**config.mk**
```make
export PLATFORM = ihp-sg13g2
export DESIGN_NAME = imem_loader
export DESIGN_NICKNAME = d
export VERILOG_FILES = /design/src/rtl/imem_loader.sv
export SDC_FILE = /design/constraint.sdc
export NUM_CORES = 1
export LEC_CHECK = 0
export BUFFER_PORTS_ARGS = -buffer_cell sg13g2_buf_2
export CAP_MARGIN = 40
export CORE_MARGIN = 18
export CORE_UTILIZATION = 30
export CTS_BUF_LIST = sg13g2_buf_8
export CTS_CLUSTER_DIAMETER = 40
export DETAILED_ROUTE_END_ITERATION = 6
export GPL_TIMING_DRIVEN = 1
export PLACE_DENSITY = 0.48
export SLEW_MARGIN = 25
export SYNTH_ARGS = -nofsm -noshare
export SYNTH_HDL_FRONTEND = slang
export SYNTH_SLANG_ARGS = --single-unit
export TNS_END_PERCENT = 20
```
**constraint.sdc**
```tcl
create_clock -name clk -period 1.56 [get_ports clk]
set_input_delay 0.312 -clock clk [delete_from_list [all_inputs] [get_ports clk]]
set_output_delay 0.312 -clock clk [all_outputs]
set_load 0.05 [all_outputs]
```
**src/rtl/imem_loader.sv**
```systemverilog
// Boot loader: assembles a little-endian byte stream into 32-bit words, writes them to instruction memory, then releases the core.
// Define IMEM_LOADER_CHECKSUM_EN to require a trailing XOR checksum byte (adds the CHK state).
module imem_loader #(
  parameter int DATA_WIDTH = 32,
  parameter int ADDR_WIDTH = 8
) (
  input  logic                  clk,
  input  logic                  rst,
  input  logic                  s_valid,
  input  logic [7:0]            s_data,
  output logic                  s_ready,
  input  logic                  reload,
  output logic                  imem_we,
  output logic [ADDR_WIDTH-1:0] imem_addr,
  output logic [DATA_WIDTH-1:0] imem_wdata,
  output logic                  core_rst,
  output logic                  done,
  output logic                  error
);

  typedef enum logic [2:0] {
    LEN0,
    LEN1,
    WORD,
`ifdef IMEM_LOADER_CHECKSUM_EN
    CHK,
`endif
    FLUSH,
    RUN,
    ERR
  } state_t;

  localparam logic [16:0]         CAP     = 17'(1) << ADDR_WIDTH;
  localparam logic [ADDR_WIDTH:0] IDX_ONE = 1;

  state_t                state, state_next;
  logic [15:0]           count;
  logic [1:0]            byte_cnt;
  logic [ADDR_WIDTH:0]   word_idx;
  logic [23:0]           shift;
  logic                  xfer;
  logic [15:0]           len_n;
  logic [16:0]           idx_next;
  logic                  last_word;
`ifdef IMEM_LOADER_CHECKSUM_EN
  logic [7:0]            chk_xor;
`endif

  assign s_ready   = (state == LEN0) || (state == LEN1) || (state == WORD)
`ifdef IMEM_LOADER_CHECKSUM_EN
                     || (state == CHK)
`endif
                     ;
  assign core_rst  = (state != RUN);
  assign done      = (state == RUN);
  assign error     = (state == ERR);
  assign xfer      = s_valid && s_ready;
  assign len_n     = {s_data, count[7:0]};
  assign idx_next  = 17'(word_idx) + 17'd1;
  assign last_word = (idx_next == {1'b0, count});

  always_ff @(posedge clk) begin
    if (rst) state <= LEN0;
    else     state <= state_next;
  end

  always_comb begin
    state_next = state;
    case (state)
      LEN0: if (xfer) state_next = LEN1;
      LEN1: begin
        if (xfer) begin
          if (len_n == 16'd0)             state_next = FLUSH;
          else if ({1'b0, len_n} > CAP)   state_next = ERR;
          else                            state_next = WORD;
        end
      end
      WORD: begin
        if (xfer && (byte_cnt == 2'd3) && last_word) begin
`ifdef IMEM_LOADER_CHECKSUM_EN
          state_next = CHK;
`else
          state_next = FLUSH;
`endif
        end
      end
`ifdef IMEM_LOADER_CHECKSUM_EN
      CHK:  if (xfer) state_next = (s_data == chk_xor) ? FLUSH : ERR;
`endif
      FLUSH: state_next = RUN;
      RUN:   if (reload) state_next = LEN0;
      ERR:   if (reload) state_next = LEN0;
      default: state_next = LEN0;
    endcase
  end

  // Word assembly and the one-cycle write strobe; the write is registered so it lands the cycle after the 4th byte.
  always_ff @(posedge clk) begin
    if (rst) begin
      count      <= '0;
      byte_cnt   <= '0;
      word_idx   <= '0;
      shift      <= '0;
      imem_we    <= 1'b0;
      imem_addr  <= '0;
      imem_wdata <= '0;
`ifdef IMEM_LOADER_CHECKSUM_EN
      chk_xor    <= '0;
`endif
    end else begin
      imem_we <= 1'b0;
      if (xfer) begin
        case (state)
          LEN0: begin
            count[7:0] <= s_data;
`ifdef IMEM_LOADER_CHECKSUM_EN
            chk_xor    <= s_data;
`endif
          end
          LEN1: begin
            count[15:8] <= s_data;
            byte_cnt    <= '0;
            word_idx    <= '0;
`ifdef IMEM_LOADER_CHECKSUM_EN
            chk_xor     <= chk_xor ^ s_data;
`endif
          end
          WORD: begin
            byte_cnt <= byte_cnt + 2'd1;
`ifdef IMEM_LOADER_CHECKSUM_EN
            chk_xor  <= chk_xor ^ s_data;
`endif
            case (byte_cnt)
              2'd0: shift[7:0]   <= s_data;
              2'd1: shift[15:8]  <= s_data;
              2'd2: shift[23:16] <= s_data;
              default: begin
                imem_wdata <= {s_data, shift};
                imem_addr  <= word_idx[ADDR_WIDTH-1:0];
                imem_we    <= 1'b1;
                word_idx   <= word_idx + IDX_ONE;
              end
            endcase
          end
          default: ;
        endcase
      end
    end
  end

endmodule

```
## Word-level counts from Yosys, hierarchy flattened

Cells that the tools add are included.

| word-level totals | value |
|---|---|
| memory bits (read-only) | 0 |
| logic and storage cells | 65 |
| latch bits | 0 |
| memory bits (writable) | 0 |
| memories | 0 |
| output and inout bits | 45 |
| flip-flop bits (word level) | 95 |
| bits of input ports | 12 |

| operators by class | value |
|---|---|
| equality and inequality tests | 15 |
| reduce and logical (&&, ||, !) cells | 21 |
| bitwise logic cells | 3 |
| order comparisons | 1 |
| div/mod/pow operators | 0 |
| multiply operators | 0 |
| mux-type cells | 11 |
| add/sub/neg operators | 3 |
| shifts and indexed selects | 0 |

Operators with widths:

| operator | count |
|---|---|
| 3-bit 2-to-1 mux | 6 |
| 9-bit case mux with 2 select lines | 1 |
| 10-bit by 16-bit == test with 1-bit output | 1 |
| 16-bit by 9-bit > comparator with 1-bit output, second input constant | 1 |
| 16-bit zero test | 1 |
| 3-bit case mux with 5 select lines | 1 |
| 3-bit AND reduction | 5 |
| 9-bit by 1-bit adder with 10-bit output, second input constant | 1 |
| 9-bit by 1-bit adder with 9-bit output, second input constant | 1 |
| 9-bit 2-to-1 mux | 1 |
| 3-bit by 2-bit == test with 1-bit output, second input constant | 2 |
| 3-bit == test, second input constant | 2 |
| 2-bit != test, second input constant | 3 |
| 2-bit AND reduction | 3 |
| 3-bit OR reduction | 2 |
| 2-bit == test, second input constant | 2 |
| 2-bit by 1-bit != test with 1-bit output, second input constant | 2 |
| 2-bit case mux with 2 select lines | 1 |
| 4-bit AND reduction | 1 |
| 3-bit by 1-bit == test with 1-bit output, second input constant | 1 |
| 1-bit logical AND | 3 |
| 3-bit zero test | 1 |
| 3-bit != test, second input constant | 1 |
| 1-bit inverter | 3 |
| other kinds (7) | 8 |

## Longest topological paths before layout

Gate-level depths: netlist of run 1.

| depth | value |
|---|---|
| depth in word-level cells | 8 |
| depth in mapped cells | 9 |
| depth with buffers taken out | 6 |

## Least setup slack after synthesis of run 1

OpenSTA, ideal clock, no wires.

| path | value |
|---|---|
| kind | reg-to-output |
| start point | reg state[1] |
| end point | out done |
| path buffers | 2 |
| data arrival time | 1,088 ps |
| cell stages (with the launch flop) | 6 |
| slack | 160 ps |
| data required time | 1,248 ps |
| cell sequence | dfrbpq_1 > buf_1 > buf_1 > nor2b_1 > nand2_1 > inv_1 |

| on the way | value |
|---|---|
| longest elaborated chain between the ends | 1 |

Ends and longest elaborated chain:

| what | RTL line | RTL |
|---|---|---|
| start, declared | 36 | `state_t state, state_next;` |
| start signal, assigned | 64 | `else state <= state_next;` |
| 3-bit == test | 55 | `assign done = (state == RUN);` |
| end, declared | 17 | `output logic done,` |

No other way between the ends.

## Final worst setup path of run 1

| path | value |
|---|---|
| start point | reg state[0] |
| end point | out done |

Same word-level chain as after synthesis.

==> results.yml, run 1 <==
sta:
  finalCritPeriodShare: 0.901
  drv_slew: 0
  post-route-min-period_ps: 1410
  relSlewSlack: 0.890
  setup_viol: 0
  rsz0062_at_grt: "no"
  worstMarginPinSlew_ps: 277
  hold_viol: 0
  fin_ws_ps: 155
  setup_tns_ps: 0
  drv_fanout: 1
  fmax_mhz: 712
  finClkSkew_ps: 4.55
  hold_slack_ps: 273
power:
  total_leakage_power_nw: 1150
  ir_drop_mv: 7.27
  pwr_density_cell_nw_per_um2: 492
die:
  core_um2: 28300
  n_tap_cell: 0
  die_height_um: 206
  initial_core_util: 0.308
  die_width_um: 206
  fp.dieArea_um2: 42600
  pin_count: 57
  placementRows: 44
worst_setup_path:
  crit_fanout: 7
  ff2ff_setup_slack_ps: 210
  critPathArrivalTime_ps: 1090
  critPathKind: "register to output pin"
  worstSetupStartpointType: "register"
  cp.required_ps: 1250
  worst_setup_path_end_kind: "output pin"
final_layout:
  fill_cells: 1864
  drive_gt1_frac: 0.127
  final_nets: 739
  register_area_um2: 4650
  final-instance-count-excl-fill: 726
  diodes: 0
  final_util: 0.363
  area_growth_pct: 17.8
  multi_input_area_um2: 3450
min_path:
  hold_path_class: "primary input to register"
place:
  routabilityCongestion: 0.509
  io_buffer_count: 56
  place_inst: 708
  hpwl_mm: 13.9
  detailedPlace.worstSlack_ps: 172
clocking:
  clock_latency_ps: 230
  cts_setup_buffers: 0
  cts.path.max_buffers: 2
  h-tree-depth: 4
  clk_pin_slew_worst_paths_ps: 30
  cts_tree: "built"
  cts-root-buf: "buf_8"
  cts.sinks: 95
  cts_buffers: 17
routing:
  drc: 0
  via_per_inst: 5.47
  firstDrtPassIters: 4
  antenna_left: 0
  routed_wl_mm: 17.7
  wl_metal2_mm: 8.59
  wl_metal3_mm: 8.68
  vias: 3972
  drt_iter0_drc: 167
  wl_metal4_um: 449
  wl_per_cell_um: 24.4
synth:
  syn_avg_cell_area_um2: 15.8
  yosys.cell_types.count: 33
  muxShareOfSynthArea: 0.0229
  ys_warn_count: 1
  ys_ff_latch: 95
  ys_seq_area_frac: 0.534
  ys.flop_type: "dfrbpq_1"
  synth_comb_area_leader: "simple AND/OR/NAND/NOR gates"
  syn_inst: 550
  synthSimpleGateAreaFrac: 0.233
  synthesis.area_um2: 8710
  synthXorXnorAreaFrac: 0.0117
  synth_compound_area_frac: 0.128
global_routing:
  gr-total-overflow: 0
  grt_use_total: 0.0587
  grt_max_degree: 17
  grt_pass1_wl_mm: 28.1
  grt_pass1_vias: 4264
  antenna_found_initial: 0
outcome:
  outcome: "complete, but fails checks"
  violations: "max-fanout violations"
flow_run:
  max-cap-violations: 0
synthesized netlist by cell type (all sizes together) (7+ instances only):
cell | count | area [um2]
nand2 | 155 | 1120
dfrbpq | 95 | 4650
a21oi | 87 | 789
buf | 56 | 544
nor2 | 28 | 210
o21ai | 16 | 145
and2 | 14 | 127
inv | 11 | 59.9
mux2 | 11 | 200
nand3 | 10 | 90.7
nand2b | 9 | 81.6
a22oi | 8 | 86.8
nand4 | 7 | 76.2
nor2b | 7 | 67.1
nor3 | 7 | 70.8
cell type report:
type,count,share of cell area
multi-input combinational,387,0.336
inverter,11,0.00583
clock inverter,1,0.000530
sequential,95,0.454
clock buffer,17,0.0391
tie,95,0.0672
timing repair buffer,120,0.0974
registers in the layout, indices dropped and copies added, names as in the netlist:
signal	count
imem_wdata	32
shift	24
count	16
word_idx	9
imem_addr	8
state	3
byte_cnt	2
imem_we	1
per-stage QoR:
stage                     total power, W  area (um2)
final                            0.00505       10300
after global routing             0.00522       10300
after CTS                        0.00509       10300
after detailed placement         0.00369        9850
after global placement           0.00368        9850
after floorplan                  0.00359        9400
power breakdown:
| part | switching, W | internal [W] |
|---|---|---|
| logic | 0.000201 | 0.0000918 |
| registers | 0.0000203 | 0.00334 |
| clock network | 0.000595 | 0.000795 |
| total | 0.000816 | 0.00423 |
cells by family after synthesis:
family,count (synthesis)
compound gates,118
xor+xnor,7
buf+inv,67
flops,95
mux,11
other cells,1
simple gates,251
cell usage in the layout, fill, tap and decap left out, drive strengths merged, types with 8 or more instances in the layout:
cell      n
inv      12
o21ai    16
buf     137
tiehi    95
dfrbpq   95
nor2     28
nand2b    9
nand3    10
mux2     11
and2     14
a22oi     8
a21oi    87
nand2   155
worst paths after layout:
kind | startpoint | end | depth (start not counted)
worst max-delay path | state[0] | done | 6
worst max register to register | word_idx[3] | state[0] | 7
worst min-delay path | rst | state[1] | 2
worst min register to register | state[2] | state[1] | 1
repair_timing:
item                       4_1_cts  5_1_grt
gates resized for setup          0        3
hold buffers                     0        0
setup endpoints to repair        0        3
critical path, cell delays in order (launching register included):
cell	delay, ps
dfrbpq_1	200
buf_1	170
buf_2	160
inv_1	110
nand2_2	60
inv_1	30
buf_2	130
per-layer routing:
layer / up-vias / share of wire / track usage
Metal5: - / 0 / 0
Metal4: 0 / 0.025 / 0.00115
Metal3: 60 / 0.49 / 0.103
Metal2: 1761 / 0.48 / 0.134
Metal1: 2151 / - / -
Note: power is estimated with default switching activity, not from simulation.
==> inputs of run 2 (changes only) <==
- SETUP_SLACK_MARGIN: unset -> 0.5
==> run 2 against run 1 <==
The run still ends with max-fanout violations unresolved; clock-buffer cell count did not move; cell area rose by 7.4%; via count rose by 1.7%; register-to-register slack improved by 80 ps; cell count rose by 3.2%; sequential power barely moved; hold slack got worse by 0.53 ps; sequential share of layout area fell by 3.0 points; sequential cell count did not move; critical path depth rose by 4; combinational power rose by 15%; die area did not move; largest cell class unchanged; highest routed layer is now Metal5.
==> results.yml, run 2 (synthesis results as in run 1) <==
die:
  placementRows: 44
  n_tap_cell: 0
  initial_core_util: 0.308
  pin_count: 57
  fp.dieArea_um2: 42600
  die_width_um: 206
  core_um2: 28300
  die_height_um: 206
place:
  hpwl_mm: 13.9
  routabilityCongestion: 0.496
  detailedPlace.worstSlack_ps: 112
  place_inst: 703
  io_buffer_count: 56
final_layout:
  top_register: "imem_wdata"
  fill_cells: 1832
  diodes: 0
  largest_reg_flops: 32
  layout_common_cells: "nand2_1, tiehi, dfrbpq_1"
  final-instance-count-excl-fill: 749
  mostFrequentLayoutCell: "nand2_1"
  top_regs: "imem_wdata: 32 flops, shift: 24 flops, count: 16 flops"
  area_growth_pct: 26.4
  drive_gt1_frac: 0.215
  final_nets: 762
clocking:
  cts.sinks: 95
  clock_latency_ps: 230
  clk_pin_slew_worst_paths_ps: 30
  cts_tree: "built"
  hold_buffers: 0
  cts_buffers: 17
  cts-root-buf: "buf_8"
  cts.path.max_buffers: 2
  h-tree-depth: 4
sta:
  post-route-min-period_ps: 1270
  relSlewSlack: 0.897
  drv_slew: 0
  fin_ws_ps: 287
  fmax_mhz: 785
  hold_viol: 0
  hold_slack_ps: 272
  finClkSkew_ps: 3.74
  setup_tns_ps: 0
  worstMarginPinSlew_ps: 257
  setup_viol: 0
  drv_fanout: 1
  finalCritPeriodShare: 0.816
  rsz0062_at_grt: "yes"
power:
  netSwitchingFraction: 0.166
  pwr_density_cell_nw_per_um2: 464
  power_w: 0.00511
  p_seq_frac: 0.659
  total_leakage_power_nw: 1120
  p_clk_frac: 0.275
  p_comb_frac: 0.066
  power.switching_w: 0.000847
  power.internal_w: 0.00426
  ir_drop_mv: 20.2
global_routing:
  grt_pass1_vias: 4249
  grt_use_total: 0.0594
  grt_pass1_wl_mm: 28.4
  grt_max_degree: 17
  antenna_found_initial: 0
  gr-total-overflow: 0
worst_setup_path:
  critPathKind: "register to register"
  ff2ff_setup_slack_ps: 290
  critPathArrivalTime_ps: 1390
  worst_setup_path_end_kind: "register"
  cp.required_ps: 1670
  crit_fanout: 8
  worstSetupStartpointType: "register"
routing:
  routed_wl_mm: 18.2
  antenna_left: 0
  drc: 0
  drt_iter0_drc: 185
  wl_per_cell_um: 24.3
  via_per_inst: 5.39
  vias: 4038
  firstDrtPassIters: 4
outcome:
  outcome: "complete, but fails checks"
  violations: "max-fanout violations"
flow_run:
  max-cap-violations: 0
min_path:
  hold_path_class: "primary input to register"
==> run 2: changes by cell type in the layout (fill, tap and decap cells not counted), moves of 11 or more <==
cell,before,now
nand2_1,154,137
nand2_2,1,18
buf_8,17,31
a21oi_1,87,76
a21oi_2,0,11
==> run 2: timing repair <==
item,in CTS,in global routing
setup endpoints to repair,92,94
gates resized for setup,54,34
pin swaps,14,11
setup buffers,20,8
==> run 2: worst max-delay path: stages (launching register included) <==
cell	delay, ps
dfrbpq_1	180
buf_1	80
nor2b_2	110
buf_1	70
buf_1	80
buf_1	90
buf_1	100
nand2_1	60
buf_2	140
mux2_1	150
and2_1	90
==> run 2: cell type report <==
| type | count | area (um2) | area share |
|---|---|---|---|
| multi-input cells | 387 | 3650 | 0.332 |
| repair buffers | 143 | 1540 | 0.139 |
| flip-flops and latches | 95 | 4660 | 0.423 |
| tie cells | 95 | 689 | 0.0626 |
| clock buffers | 17 | 401 | 0.0364 |
| clock inverters | 1 | 5.44 | 0.000494 |
| inverters | 11 | 67.1 | 0.00609 |
==> run 2: power by group through the flow <==
stage,Sequential [W],Clock [W],Combinational (W)
6_report,0.00337,0.00140,0.000338
5_1_grt,0.00337,0.00155,0.000378
4_1_cts,0.00337,0.00146,0.000320
3_5_place_dp,0.00340,0,0.000290
3_3_place_gp,0.00340,0,0.000289
2_1_floorplan,0.00339,0,0.000219
==> run 2: final timing paths <==
| path | from | end | cells after the start |
|---|---|---|---|
| worst min register to register | shift[18] | imem_wdata[18] | 2 |
| worst min-delay path | rst | count[3] | 2 |
| worst max-delay path | byte_cnt[0] | shift[14] | 10 |
| worst max register to register | byte_cnt[0] | shift[14] | 10 |
==> run 2: per-layer routing <==
| layer | global-route usage | vias to the layer above | routed length [um] |
|---|---|---|---|
| Metal1 | - | 2200 | - |
| Metal2 | 0.139 | 1791 | 9280 |
| Metal5 | 0 | - | 19 |
| Metal4 | 0.00377 | 2 | 363 |
| Metal3 | 0.0990 | 45 | 8570 |
==> run 2: stage by stage <==
| stage | cell area, um2 | util |
|---|---|---|
| after floorplan | 9630 | - |
| after global placement | 9900 | 0.350 |
| after detailed placement | 9900 | 0.350 |
| after CTS | 10700 | 0.380 |
| after global routing | 11000 | 0.390 |
| final | 11000 | 0.390 |
